File: config.mk
export PLATFORM = asap7
export DESIGN_NAME = decode_exec_unit
export DESIGN_NICKNAME = d
export VERILOG_FILES = /design/src/rtl/decode_exec_unit.sv
export SDC_FILE = /design/constraint.sdc
export NUM_CORES = 1
export LEC_CHECK = 0
export ABC_CLOCK_PERIOD_IN_PS = 522
export CAP_MARGIN = 20
export CORE_MARGIN = 1.2
export CORE_UTILIZATION = 60
export CORNER = BC
export DETAILED_ROUTE_END_ITERATION = 6
export DONT_BUFFER_PORTS = 1
export PLACE_DENSITY = 0.79
export SLEW_MARGIN = 20
export SYNTH_ARGS = -nofsm -noshare
export SYNTH_HDL_FRONTEND = slang
export SYNTH_SLANG_ARGS = --single-unit
File: constraint.sdc
# times in ps, capacitances in fF
create_clock -name clk -period 522 [get_ports clk]
set_input_delay 78.3 -clock clk [delete_from_list [all_inputs] [get_ports clk]]
set_output_delay 78.3 -clock clk [all_outputs]
set_load 5 [all_outputs]
File: src/rtl/decode_exec_unit.sv
// Two-stage decode/execute slice of the 16-bit CPU: stage D decodes and registers
// control fields, stage E reads the register file and registers ALU/branch/memory results.
module decode_exec_unit (
    input  logic        clk,
    input  logic        rst,
    input  logic        in_valid,
    input  logic [15:0] instr,
    output logic [2:0]  rf_addr_a,
    output logic [2:0]  rf_addr_b,
    input  logic [15:0] rf_data_a,
    input  logic [15:0] rf_data_b,
    output logic        ex_valid,
    output logic [1:0]  ex_class,
    output logic [15:0] ex_result,
    output logic [2:0]  ex_rd,
    output logic        ex_reg_write,
    output logic        ex_wb_sel,
    output logic        ex_mem_write,
    output logic [15:0] ex_store_data,
    output logic        ex_pc_write,
    output logic [15:0] ex_jump_target
);

    typedef enum logic [1:0] {
        CLS_MEM = 2'b00,
        CLS_ALU = 2'b01,
        CLS_JMP = 2'b10,
        CLS_NOP = 2'b11
    } cls_e;

    // ALU op 4'hF falls in the "result 0" range, used for classes that do not compute.
    localparam logic [3:0] OP_ADD  = 4'h0;
    localparam logic [3:0] OP_ZERO = 4'hF;

    typedef struct packed {
        logic        valid;
        cls_e        cls;
        logic [3:0]  alu_op;
        logic        use_imm;
        logic [15:0] imm;
        logic [2:0]  rd;
        logic [2:0]  rs1;
        logic [2:0]  rs2;
        logic        reg_write;
        logic        wb_sel;
        logic        mem_write;
        logic [2:0]  jump_ctrl;
    } d_stage_t;

    typedef struct packed {
        logic        valid;
        cls_e        cls;
        logic [15:0] result;
        logic [2:0]  rd;
        logic        reg_write;
        logic        wb_sel;
        logic        mem_write;
        logic [15:0] store_data;
        logic        pc_write;
        logic [15:0] jump_target;
    } e_stage_t;

    d_stage_t d_q, d_d;
    e_stage_t e_q, e_d;

    logic [15:0] alu_b;
    logic [15:0] alu_result;
    logic [4:0]  alu_ctrl;
    logic        jump_taken;

    always_comb begin
        // NOTE: every field gets a default here so no path leaves a latch behind;
        // a bubble therefore decodes to an all-zero D stage.
        d_d = '0;
        if (in_valid) begin
            d_d.valid = 1'b1;
            d_d.cls   = cls_e'(instr[15:14]);
            case (cls_e'(instr[15:14]))
                CLS_ALU: begin
                    d_d.alu_op    = instr[12:9];
                    d_d.rd        = instr[8:6];
                    d_d.reg_write = 1'b1;
                    if (instr[13]) begin
                        d_d.use_imm = 1'b1;
                        d_d.imm     = {{10{instr[5]}}, instr[5:0]};
                        d_d.rs1     = instr[8:6];
                    end else begin
                        d_d.rs1 = instr[5:3];
                        d_d.rs2 = instr[2:0];
                    end
                end
                CLS_MEM: begin
                    d_d.alu_op  = OP_ADD;
                    d_d.use_imm = 1'b1;
                    d_d.imm     = {{13{instr[2]}}, instr[2:0]};
                    d_d.rs1     = instr[5:3];
                    if (instr[13]) begin
                        d_d.rs2       = instr[8:6];
                        d_d.mem_write = 1'b1;
                    end else begin
                        d_d.rd        = instr[8:6];
                        d_d.reg_write = 1'b1;
                        d_d.wb_sel    = 1'b1;
                    end
                end
                CLS_JMP: begin
                    d_d.alu_op    = OP_ZERO;
                    d_d.jump_ctrl = instr[13:11];
                    d_d.rs1       = instr[5:3];
                    d_d.rs2       = instr[2:0];
                end
                default: d_d.alu_op = OP_ZERO;
            endcase
        end
    end

    assign rf_addr_a = d_q.rs1;
    assign rf_addr_b = d_q.rs2;

    assign alu_b    = d_q.use_imm ? d_q.imm : rf_data_b;
    assign alu_ctrl = {1'b0, d_q.alu_op};

    always_comb begin
        alu_result = '0;
        case (alu_ctrl)
            5'd0:    alu_result = rf_data_a + alu_b;
            5'd1:    alu_result = rf_data_a - alu_b;
            5'd2:    alu_result = rf_data_a & alu_b;
            5'd3:    alu_result = rf_data_a | alu_b;
            5'd4:    alu_result = rf_data_a ^ alu_b;
            5'd5:    alu_result = ~rf_data_a;
            5'd6:    alu_result = rf_data_a << alu_b[3:0];
            5'd7:    alu_result = rf_data_a >> alu_b[3:0];
            5'd8:    alu_result = $signed(rf_data_a) >>> alu_b[3:0];
            5'd9:    alu_result = {15'b0, $signed(rf_data_a) < $signed(alu_b)};
            5'd10:   alu_result = {15'b0, rf_data_a < alu_b};
            5'd11:   alu_result = alu_b;
            default: alu_result = '0;
        endcase
    end

    // Jump test value is rs1, interpreted as signed.
    always_comb begin
        jump_taken = 1'b0;
        case (d_q.jump_ctrl)
            3'd0: jump_taken = 1'b0;
            3'd1: jump_taken = 1'b1;
            3'd2: jump_taken = (rf_data_a == 16'd0);
            3'd3: jump_taken = (rf_data_a != 16'd0);
            3'd4: jump_taken = rf_data_a[15];
            3'd5: jump_taken = !rf_data_a[15] && (rf_data_a != 16'd0);
            3'd6: jump_taken = !rf_data_a[15];
            3'd7: jump_taken = rf_data_a[15] || (rf_data_a == 16'd0);
            default: jump_taken = 1'b0;
        endcase
    end

    always_comb begin
        e_d = '0;
        if (d_q.valid) begin
            e_d.valid       = 1'b1;
            e_d.cls         = d_q.cls;
            e_d.result      = alu_result;
            e_d.rd          = d_q.rd;
            e_d.reg_write   = d_q.reg_write;
            e_d.wb_sel      = d_q.wb_sel;
            e_d.mem_write   = d_q.mem_write;
            e_d.store_data  = rf_data_b;
            e_d.pc_write    = (d_q.cls == CLS_JMP) && jump_taken;
            e_d.jump_target = rf_data_b;
        end
    end

    // NOTE: state registers use non-blocking assignments so both stages update
    // from the same pre-edge values, which is what makes this a two-stage pipe.
    always_ff @(posedge clk or posedge rst) begin
        if (rst) begin
            d_q <= '0;
            e_q <= '0;
        end else begin
            d_q <= d_d;
            e_q <= e_d;
        end
    end

    assign ex_valid       = e_q.valid;
    assign ex_class       = e_q.cls;
    assign ex_result      = e_q.result;
    assign ex_rd          = e_q.rd;
    assign ex_reg_write   = e_q.reg_write;
    assign ex_wb_sel      = e_q.wb_sel;
    assign ex_mem_write   = e_q.mem_write;
    assign ex_store_data  = e_q.store_data;
    assign ex_pc_write    = e_q.pc_write;
    assign ex_jump_target = e_q.jump_target;

endmodule

==> flow_metrics.tcl, run 1 <==
set metrics [dict create \
    synth_area_um2 114.1 \
    placementRows 50 \
    worstSetupPathDepth 10 \
    antenna_cells_inserted 0 \
    post_synth_xor_area_fraction 0.04088 \
    grt_setup_unrepaired "no" \
    p_switching_w 0.0002743 \
    cts_setup_buffers 0 \
    cell_depth_of_the_worst_flop_to_flop_path 10 \
    fin_util 0.6301 \
    power.share.combinational 0.513 \
    initialDrtViolationCount 324 \
    routedWlPerCell_um 2.685 \
    seq_area_frac_synth 0.2358 \
    grt_max_degree 72 \
    netlist-cell-type-count 50 \
    detail_route.drc_violations 0 \
    detailed_place_hpwl_mm 2.237 \
    worst_ep_required_time_ps 559 \
    placement.io_buffers 0 \
    die_x_um 16.19 \
    postSynthAreaPerCell_um2 0.1166 \
    synthesis.instances 979 \
    run_status "finished, final reports clean" \
    synth_fa_ha_area_frac 0.03117 \
    wl_mm 2.902 \
    post_detailed_route_count_of_antenna_violating_nets 0 \
    crit_family "compound AO/OA/AOI/OAI gates" \
    cp_slowest_stage_delay_ps 64 \
    dieHeight_um 16.19 \
    design.portCount 115 \
    number_of_global_route_vias_before_repair 8232 \
    final_worst_path_period_share 0.8040 \
    seq_power_share 0.255 \
    routability_cong 0.6325 \
    clock_power_share 0.232 \
    floorplan.initialDensity 0.6164 \
    setup_viol 0 \
    ir_drop_v 0.001619 \
    slew_viol_final 0 \
    slew_at_the_pin_closest_to_its_max_slew_limit_ps 172.3 \
    yosys_warnings 1 \
    timing.slew.headroom 0.4617 \
    placeableCoreArea_um2 185.2 \
    filler_cell_count 1020 \
    worst-path-max-fanout 36 \
    maxCapViolations 0 \
    finalHoldViolations 0 \
    min_period_ps 419.7 \
    internal-power_w 0.0003563 \
    startpoint_class "flip-flop" \
    cts_made_buffers 9 \
    ctsRootBufferMaster "BUFx4_ASAP7_75t_R" \
    nature_of_the_critical_path_endpoint "flip-flop" \
    htree_num_levels 3 \
    max_freq_mhz 2383 \
    grtUsageTotal 0.1305 \
    synthesis_to_layout_area_growth_pct 2.223 \
    compound_gate_portion_of_the_synthesized_area 0.3145 \
    area.sequential_um2 26.91 \
    hold_bufs_at_cts 0 \
    grt_remaining_overflow 0 \
    clock_path_buffers 2 \
    dominant_combinational_cell_family_by_area_after_synthesis "compound AO/OA/AOI/OAI gates" \
    drtPass1Iterations 4 \
    crit_path_cell_trace "BUFx3 > NOR2x2 > AOI21x1 > XNOR2x2 > OR4x1 > OA21x2 > OA211x2 > XNOR2x1 > AO21x1 > OA31x2" \
    worstPathBufferInverterCount 1 \
    timing.critical_path.arrival_ps 457 \
    grt_pass1_wl_mm 4.377 \
    floorplan.die_area_um2 262.2 \
    post_synth_and_or_nand_nor_area_fraction 0.2816 \
    clkLatencyLatePin_ps 49 \
    worst_min_delay_path_class "primary input to flip-flop" \
    postSynthRegisterBits 71 \
    critPathSlowestCell "DFFASRHQNx1_ASAP7_75t_R" \
    static-leakage-power_nw 69.38 \
    multiInputGateArea_um2 76.25 \
    setup_tns_after_final_layout_ps 0 \
    cts_tree "done" \
    layout.nets 1029 \
    fin_skew_ps 2.781 \
    num_vias 9497 \
    switching_share 0.4350 \
    post_route_cells_drive_above_1_share 0.3425 \
    worst-setup-path-type "flip-flop to flip-flop" \
    total_clock_sinks 71 \
    holdPathStages 0 \
    clkSlewWorstSetupHoldPaths_ps 20 \
    cts-resized-gates 0 \
    cellPowerDensity_mw_per_mm2 5406 \
    vias_per_cell 8.785 \
]
## power by group through the flow
stage / Clock [W] / Combinational [W] / Sequential [W]
3_5_place_dp: 0 / 0.000317 / 0.000165
6_report: 0.000146 / 0.000323 / 0.000161
4_1_cts: 0.000146 / 0.000317 / 0.000161
3_3_place_gp: 0 / 0.000316 / 0.000165
2_1_floorplan: 0 / 0.000310 / 0.000161
5_1_grt: 0.000152 / 0.000333 / 0.000162
## layout by cell type (no fill, tap or decap), drive strengths merged, types with 10 or more instances in the layout
cell and instances:
XNOR2 19, AO21 127, INV 97, AO22 18
BUF 13, AO221 24, NOR2 36, AND2 105
DFFASRHQN 71, AOI21 11, XOR2 10, OR4 15
MAJ 24, AND4 13, OA21 58, TIEHI 71
NAND2 22, AND3 60, OA211 37, AO32 19
OR2 37, OR3 42
## cells by family after synthesis
| family | count (synthesis) |
|---|---|
| XOR/XNOR | 29 |
| AND/OR/NAND/NOR | 347 |
| other | 1 |
| flip-flops | 71 |
| buffers and inverters | 182 |
| AO/OA/AOI/OAI | 323 |
| adder cells (fa/ha/maj) | 26 |
## cells in the mapped netlist, drive strengths merged
| library cell | n | area share |
|---|---|---|
| OR4 | 15 | 0.013 |
| FA | 2 | 0.0036 |
| BUF | 88 | 0.059 |
| OR2 | 37 | 0.028 |
| AND5 | 6 | 0.0077 |
| AOI21 | 11 | 0.011 |
| DFFASRHQN | 71 | 0.24 |
| AO22 | 18 | 0.021 |
| OA22 | 1 | 0.0013 |
| AND4 | 13 | 0.012 |
| AOI211 | 2 | 0.0031 |
| TIEHI | 1 | 0.00038 |
| NAND3 | 1 | 0.0014 |
| AO221 | 24 | 0.031 |
| OR5 | 6 | 0.0061 |
| AOI221 | 2 | 0.0036 |
| AND3 | 60 | 0.047 |
| AO32 | 19 | 0.019 |
| OAI21 | 5 | 0.0051 |
| XNOR2 | 19 | 0.027 |
| AOI22 | 2 | 0.0026 |
| OA31 | 5 | 0.0096 |
| AND2 | 105 | 0.081 |
| OA211 | 37 | 0.038 |
| MAJ | 24 | 0.028 |
| NAND2 | 22 | 0.019 |
| INV | 94 | 0.036 |
| OA21 | 58 | 0.052 |
| XOR2 | 10 | 0.014 |
| AO211 | 3 | 0.0061 |
| OAI22 | 3 | 0.0038 |
| AO21 | 127 | 0.097 |
| NOR3 | 4 | 0.0056 |
| AO31 | 2 | 0.0041 |
| AO222 | 4 | 0.0061 |
| NOR2 | 36 | 0.028 |
| OR3 | 42 | 0.032 |
## worst reg2reg max path, delay by kind of cell (launching register included)
family	cells	stage delay, ps
AO/OA/AOI/OAI	5	136
AND/OR/NAND/NOR	2	113
flip-flops	1	64
XOR/XNOR	2	52
buffers and inverters	1	43
## cell type report
type / instances / share of cell area
tie cells: 71 / 0.02662
multi-input cells: 725 / 0.6536
clock inverters: 7 / 0.01350
flip-flops and latches: 71 / 0.2307
clock buffers: 9 / 0.007873
repair buffers: 4 / 0.006998
inverters: 94 / 0.03574
well taps: 100 / 0.02499
## path summary, 6_finish.rpt
kind | from | end | slack, ps
worst max-delay path | d_q[31]$_DFF_PP0_ | ex_result[15]$_DFF_PP0_ | 102
worst min-delay path | in_valid | d_q[38]$_DFF_PP0_ | 16
worst max register to register | d_q[31]$_DFF_PP0_ | ex_result[15]$_DFF_PP0_ | 102
worst min register to register | d_q[13]$_DFF_PP0_ | ex_rd[1]$_DFF_PP0_ | 33
max in group asynchronous | rst | alu_ctrl[3]$_DFF_PP0_ | 407
min in group asynchronous | rst | ex_jump_target[10]$_DFF_PP0_ | 24
## per-layer routing
| metal | vias to the layer above | GRT usage | wire length (µm) |
|---|---|---|---|
| M1 | 3395 | - | - |
| M2 | 4951 | 0.2803 | 854 |
| M3 | 991 | 0.2668 | 1406 |
| M4 | 158 | 0.04838 | 489 |
| M5 | 2 | 0.04118 | 149 |
| M6 | 0 | 0 | 3 |
| M7 | - | 0 | 0 |
## stage by stage
| step | setup slack (ps) | total power (W) | hold slack [ps] | cell area, µm² | cells |
|---|---|---|---|---|---|
| finish | 102.3 | 0.0006307 | 15.80 | 116.7 | 1081 |
| global route | 97.78 | 0.0006469 | 13.01 | 116.7 | 1081 |
| CTS | 117.2 | 0.0006248 | 13.51 | 116.0 | 1079 |
| detailed placement | 122.3 | 0.0004821 | 33.55 | 113.5 | 1063 |
| global placement | 128.6 | 0.0004810 | 33.19 | 113.5 | 1063 |
| floorplan | 148.6 | 0.0004707 | 32.61 | 117.2 | 1049 |
## sequential cells by signal (all words and copies together), names as in the netlist
name,flops
alu_ctrl,4
ex_jump_target,16
ex_valid,1
ex_result,16
ex_rd,3
rf_addr_a,3
ex_wb_sel,1
ex_mem_write,1
ex_pc_write,1
d_q,19
ex_reg_write,1
ex_class,2
rf_addr_b,3
Power figures use the tool's default switching activity.
==> run 2: changes to the inputs <==
Settings changed: ABC_AREA set to 1, ABC_CLOCK_PERIOD_IN_PS 522 to 440.
Clock period 522 ps to 440 ps, I/O delays scaled along.
==> flow_metrics.tcl, run 2 <==
set metrics [dict create \
    clock_power_share 0.246 \
    clkLatencyLatePin_ps 51 \
    grtUsageTotal 0.1311 \
    critPathSlowestCell "NOR2x2_ASAP7_75t_R" \
    worst-setup-path-type "flip-flop to flip-flop" \
    synth_area_um2 134.3 \
    static-leakage-power_nw 75.31 \
    floorplan.initialDensity 0.6182 \
    synth.cells.most_frequent "NAND2x1_ASAP7_75t_R (175), INVx1_ASAP7_75t_R (157), AOI21x1_ASAP7_75t_R (146)" \
    power.share.combinational 0.522 \
    post_detailed_route_count_of_antenna_violating_nets 0 \
    worst_min_delay_path_class "primary input to flip-flop" \
    postSynthAreaPerCell_um2 0.1127 \
    floorplan.die_area_um2 301.5 \
    num_vias 10488 \
    layout.nets 1267 \
    grt_max_degree 72 \
    route.m3.wl_mm 1.600 \
    top_cell_by_count_worst_path "NAND2x2_ASAP7_75t_R" \
    grt_setup_unrepaired "no" \
    placementRows 54 \
    grt_pass1_wl_mm 4.974 \
    numPlacedInstances 1308 \
    wl_mm 3.287 \
    p_switching_w 0.0004033 \
    synth_flop_cell "DFFASRHQNx1_ASAP7_75t_R" \
    ir_drop_v 0.002350 \
    slew_viol_final 0 \
    clkSlewWorstSetupHoldPaths_ps 21 \
    setup_viol 0 \
    cp_slowest_stage_delay_ps 61 \
    netlist-cell-type-count 41 \
    cell_depth_of_the_worst_flop_to_flop_path 12 \
    min_period_ps 348.2 \
    seq_power_share 0.233 \
    clock_path_buffers 2 \
    worst-path-max-fanout 35 \
    final_worst_path_period_share 0.7914 \
    total_clock_sinks 71 \
    final_critical_path_setup_slack_ps 91.77 \
    post-synth-top-area-fraction 0.2003 \
    drtPass1Iterations 4 \
    slew_at_the_pin_closest_to_its_max_slew_limit_ps 135.2 \
    synth.top_cells.by_area "DFFASRHQNx1_ASAP7_75t_R (20%), AOI21x1_ASAP7_75t_R (13%), NAND2x1_ASAP7_75t_R (11%)" \
    startpoint_class "flip-flop" \
    die_x_um 17.36 \
    synth_largest_area_cell "DFFASRHQNx1_ASAP7_75t_R" \
    stdcell_count 1327 \
    nature_of_the_critical_path_endpoint "flip-flop" \
    crit_path_cell_trace "BUFx6f > NOR2x2 > NOR2x1 > NAND2x2 > NAND2x2 > NAND2x1 > NOR2x1 > NAND2x1 > NAND2x2 > XOR2x2 > AOI21x1 > AOI21x1" \
    routability_cong 0.6686 \
    wl_m2_mm 1.051 \
    synth_most_common_cell "NAND2x1_ASAP7_75t_R" \
    holdPathStages 1 \
    synthesis.instances 1192 \
    max_freq_mhz 2872 \
    mostFrequentLayoutCell "NAND2x1_ASAP7_75t_R" \
    flip_flop_count_of_the_largest_register_all_copies_and_words_added 19 \
    ctsRootBufferMaster "BUFx4_ASAP7_75t_R" \
    worstSetupPathDepth 12 \
    timing.critical_path.arrival_ps 384 \
    cts_made_buffers 9 \
    cellPowerDensity_mw_per_mm2 5871 \
    detail_route.drc_violations 0 \
    worstPathBufferInverterCount 1 \
    grt_remaining_overflow 0 \
    dieHeight_um 17.36 \
    internal-power_w 0.0004057 \
    switching_share 0.4985 \
    synthesis_to_layout_area_growth_pct 2.573 \
    crit_family "simple AND/OR/NAND/NOR gates" \
    maxCapViolations 0 \
    fraction_of_registers_with_async_set_reset 1.000 \
    most-common-layout-cells "NAND2x1_ASAP7_75t_R (175), INVx1_ASAP7_75t_R (156), AOI21x1_ASAP7_75t_R (146), NOR2x1_ASAP7_75t_R (139), OAI21x1_ASAP7_75t_R (98)" \
    number_of_global_route_vias_before_repair 9192 \
    seq_area_frac_synth 0.2003 \
    design.portCount 115 \
    fin_skew_ps 4.709 \
    setup_tns_after_final_layout_ps 0 \
    timing.slew.headroom 0.5774 \
    pre_cts_setup_slack_ps 100.0 \
    worst_ep_required_time_ps 476 \
    detailed_place_hpwl_mm 2.719 \
    finalHoldViolations 0 \
    placeableCoreArea_um2 217.3 \
    yosys_warnings 1 \
    initialDrtViolationCount 211 \
    placement.io_buffers 0 \
    cts_setup_buffers 0 \
    routedWlPerCell_um 2.477 \
    cts_tree "done" \
    largest_register "d_q" \
    run_status "finished, final reports clean" \
    vias_per_cell 7.904 \
    routed_m4_length_um 462 \
    htree_num_levels 3 \
    antenna_cells_inserted 0 \
    postSynthRegisterBits 71 \
    post_route_cells_drive_above_1_share 0.1567 \
]
run 2: cell types whose count changed in the layout (fill, tap and decap cells not counted), moves of 21 or more:
| cell | delta |
|---|---|
| OR2x2_ASAP7_75t_R | -30 |
| NAND2x1_ASAP7_75t_R | +157 |
| AOI21x1_ASAP7_75t_R | +135 |
| AND3x1_ASAP7_75t_R | -35 |
| NAND3x1_ASAP7_75t_R | +21 |
| AND2x2_ASAP7_75t_R | -49 |
| INVx1_ASAP7_75t_R | +65 |
| NOR2x1_ASAP7_75t_R | +104 |
| OA211x2_ASAP7_75t_R | -33 |
| AO21x1_ASAP7_75t_R | -65 |
| AO221x1_ASAP7_75t_R | -24 |
| OA21x2_ASAP7_75t_R | -29 |
| OR3x1_ASAP7_75t_R | -40 |
| OAI21x1_ASAP7_75t_R | +93 |
run 2: final timing paths:
check | start | endpoint | slack (ps)
worst max-delay path | d_q[31]$_DFF_PP0_ | ex_result[8]$_DFF_PP0_ | 92
worst min-delay path | in_valid | d_q[38]$_DFF_PP0_ | 12
worst max register to register | d_q[31]$_DFF_PP0_ | ex_result[8]$_DFF_PP0_ | 92
worst min register to register | d_q[3]$_DFF_PP0_ | ex_mem_write$_DFF_PP0_ | 32
max in group asynchronous | rst | alu_ctrl[0]$_DFF_PP0_ | 364
min in group asynchronous | rst | ex_valid$_DFF_PP0_ | 14
run 2: per-stage QoR:
step           instance area, µm²  power (W)    util  hold WS [ps]
6_report                    137.8  0.0008090  0.6341         11.70
5_1_grt                     137.8  0.0008338  0.6341         9.020
4_1_cts                     137.1  0.0008054  0.6311        0.4343
3_5_place_dp                135.0  0.0006086  0.6211         32.98
3_3_place_gp                135.0  0.0006050  0.6211         32.86
2_1_floorplan               137.4  0.0005871       -         32.61
run 2: logic make-up after synthesis:
kind of cell	synth area share
flip-flops	0.2003
AO/OA/AOI/OAI	0.3135
other	0.0003256
adder cells (fa/ha/maj)	0.006946
AND/OR/NAND/NOR	0.3650
XOR/XNOR	0.009551
buffers and inverters	0.1043
run 2: layout make-up:
cell class | instances | area, µm²
multi-input cells | 881 | 93.37
repair buffers | 10 | 1.385
inverters | 170 | 7.698
tie cells | 71 | 3.106
flip-flops and latches | 71 | 26.91
clock buffers | 12 | 1.560
fillers | 1216 | 79.50
clock inverters | 4 | 0.6124
well taps | 108 | 3.149
run 2: per-layer routing:
metal,global-route usage,vias to the layer above,share of wire
M1,-,3823,-
M2,0.2907,5674,0.32
M3,0.2642,833,0.49
M4,0.04215,150,0.14
M5,0.04233,8,0.051
M6,0.0008266,0,0.0012
M7,0,-,0
run 2: power by group through the flow:
stage,Combinational [W],Clock [W],Sequential (W)
after floorplan,0.000396,0,0.000191
after global placement,0.000412,0,0.000193
after detailed placement,0.000415,0,0.000193
after CTS,0.000416,0.000201,0.000188
after global routing,0.000437,0.000208,0.000189
final,0.000422,0.000199,0.000188
run 2: timing repair:
| item | 4_1_cts | 5_1_grt |
|---|---|---|
| hold buffers | 0 | 1 |
| gates resized for setup | 0 | 0 |
| endpoints found under the hold margin | 0 | 1 |
==> run 3: changes to the inputs <==
Settings changed: ABC_CLOCK_PERIOD_IN_PS 440 to 300, CORE_UTILIZATION 60 to 59, PLACE_DENSITY 0.79 to 0.81.
Clock period 440 ps to 300 ps, I/O delays scaled along.
==> flow_metrics.tcl, run 3 (synthesized netlist as in run 2, its figures left out) <==
set metrics [dict create \
    min_period_ps 293.4 \
    layout.nets 1343 \
    cts_tree "done" \
    post_route_cells_drive_above_1_share 0.2085 \
    initialDrtViolationCount 216 \
    max_freq_mhz 3409 \
    startpoint_class "flip-flop" \
    worst-path-max-fanout 15 \
    nature_of_the_critical_path_endpoint "flip-flop" \
    slew_viol_final 0 \
    maxCapViolations 0 \
    clkSlewWorstSetupHoldPaths_ps 22 \
    antenna_cells_inserted 0 \
    ff2ff_setup_slack_ps 7 \
    finalHoldViolations 0 \
    routed_m4_length_um 477 \
    total_clock_sinks 71 \
    ctsRootBufferMaster "BUFx4_ASAP7_75t_R" \
    num_vias 10724 \
    cell_depth_of_the_worst_flop_to_flop_path 13 \
    placementRows 55 \
    timing.slew.headroom 0.4978 \
    most-common-layout-cells "NAND2x1_ASAP7_75t_R (173), INVx1_ASAP7_75t_R (155), AOI21x1_ASAP7_75t_R (146), NOR2x1_ASAP7_75t_R (139), OAI21x1_ASAP7_75t_R (98)" \
    crit-reg2reg-launch "d_q[31]$_DFF_PP0_" \
    run_status "finished, final reports clean" \
    wl_mm 3.435 \
    setup_viol 0 \
    dieHeight_um 17.49 \
    detail_route.drc_violations 0 \
    ir_drop_v 0.004302 \
    routability_cong 0.6690 \
    worst_ep_required_time_ps 337 \
    static-leakage-power_nw 80.46 \
    htree_num_levels 3 \
    grt_max_degree 58 \
    grt_setup_unrepaired "no" \
    wl_m2_mm 1.045 \
    largest_register "d_q" \
    number_of_global_route_vias_before_repair 9783 \
    worst-setup-path-type "flip-flop to flip-flop" \
    clock_path_buffers 2 \
    die_x_um 17.49 \
    fin_skew_ps 3.246 \
    final_worst_path_period_share 0.9778 \
    grt_remaining_overflow 0 \
    floorplan.die_area_um2 305.9 \
    route.m3.wl_mm 1.762 \
    worst_min_delay_path_class "primary input to async pin" \
    floorplan.initialDensity 0.6026 \
    timing.critical_path.arrival_ps 331 \
    vias_per_cell 7.633 \
    cellPowerDensity_mw_per_mm2 8199 \
    mostFrequentLayoutCell "NAND2x1_ASAP7_75t_R" \
    cts_made_buffers 9 \
    drtPass1Iterations 4 \
    routedWlPerCell_um 2.445 \
    synthesis_to_layout_area_growth_pct 7.250 \
    flip_flop_count_of_the_largest_register_all_copies_and_words_added 19 \
    critical_register_to_register_path_endpoint "ex_result[8]$_DFF_PP0_" \
    fin_util 0.6463 \
    placement.io_buffers 0 \
    placeableCoreArea_um2 222.9 \
    grtUsageTotal 0.1361 \
    setup_tns_after_final_layout_ps 0 \
    worst_setup_startpoint "d_q[31]$_DFF_PP0_" \
    grt_pass1_wl_mm 5.211 \
    design.portCount 115 \
    post_detailed_route_count_of_antenna_violating_nets 0 \
    detailed_place_hpwl_mm 2.861 \
    clkLatencyLatePin_ps 51 \
    slew_at_the_pin_closest_to_its_max_slew_limit_ps 160.7 \
]
[run 3: changes by cell type in the layout (fill, tap and decap cells not counted), moves of 2 or more]
cell,before,now
BUFx3_ASAP7_75t_R,5,45
BUFx12_ASAP7_75t_R,2,0
BUFx6f_ASAP7_75t_R,2,6
NAND2x2_ASAP7_75t_R,21,23
BUFx2_ASAP7_75t_R,1,35
NAND2x1_ASAP7_75t_R,175,173
[run 3: cell type report]
| class | instances | area (µm²) |
|---|---|---|
| Clock buffer | 9 | 0.9185 |
| Clock inverter | 7 | 1.371 |
| Fill cell | 1106 | 78.85 |
| Inverter | 170 | 7.713 |
| Multi-Input combinational cell | 881 | 93.49 |
| Sequential cell | 71 | 26.91 |
| Tap cell | 110 | 3.208 |
| Tie cell | 71 | 3.106 |
| Timing Repair Buffer | 86 | 7.363 |
[run 3: critical path, cell delays in order, from the launching register on]
cell and delay (ps):
DFFASRHQNx1_ASAP7_75t_R 44, BUFx6f_ASAP7_75t_R 25, BUFx6f_ASAP7_75t_R 23, NAND2x2_ASAP7_75t_R 22, INVx2_ASAP7_75t_R 11, OAI21x1_ASAP7_75t_R 18, NAND2x2_ASAP7_75t_R 16, NAND2x1_ASAP7_75t_R 22
NOR2x1_ASAP7_75t_R 14, NAND2x1_ASAP7_75t_R 14, NAND2x2_ASAP7_75t_R 13, XOR2x2_ASAP7_75t_R 27, AOI21x1_ASAP7_75t_R 8, AOI21x1_ASAP7_75t_R 10
[run 3: what timing repair did]
item                                    in CTS  in global routing
endpoints found under the hold margin       57                  0
resized for setup                            0                  2
endpoints found under the setup margin       0                  4
setup buffers                                0                  5
hold buffers                                35                  0
[run 3: report_power, final]
| group | total [W] | leakage (nW) | internal (W) | switching [W] |
|---|---|---|---|---|
| clock network | 0.000254 | 1.28 | 0.0000922 | 0.000162 |
| registers | 0.000275 | 7.60 | 0.000263 | 0.0000119 |
| logic | 0.000652 | 71.6 | 0.000210 | 0.000443 |
| total | 0.00118 | 80.5 | 0.000565 | 0.000616 |
[run 3: per-layer routing]
layer,share of wire,vias up,GRT usage
M1,-,3975,-
M2,0.30,5762,0.2918
M3,0.51,841,0.2900
M4,0.14,140,0.04314
M5,0.041,6,0.03487
M6,0.0026,0,0
M7,0,-,0
[run 3: how the worst max path moves through the flow]
stage | end | cells past startpoint
after global routing | ex_result[13]$_DFF_PP0_ | 13
after floorplan | ex_result[14]$_DFF_PP0_ | 16
after global placement | ex_result[8]$_DFF_PP0_ | 13
final | ex_result[8]$_DFF_PP0_ | 13
after detailed placement | ex_result[8]$_DFF_PP0_ | 13
after CTS | ex_result[8]$_DFF_PP0_ | 13
[run 3: through the flow]
step | cell area [µm²] | setup WS [ps] | hold WS [ps] | total power (W) | std cells
floorplan | 137.6 | 1.109 | 32.61 | 0.0008625 | 1262
global placement | 138.6 | 12.16 | 33.11 | 0.0009073 | 1349
detailed placement | 138.6 | 10.08 | 33.00 | 0.0009122 | 1349
CTS | 143.5 | 5.523 | 0.7234 | 0.001173 | 1400
global route | 144.1 | 0.1004 | 0.02975 | 0.001217 | 1405
finish | 144.1 | 6.647 | 1.133 | 0.001181 | 1405
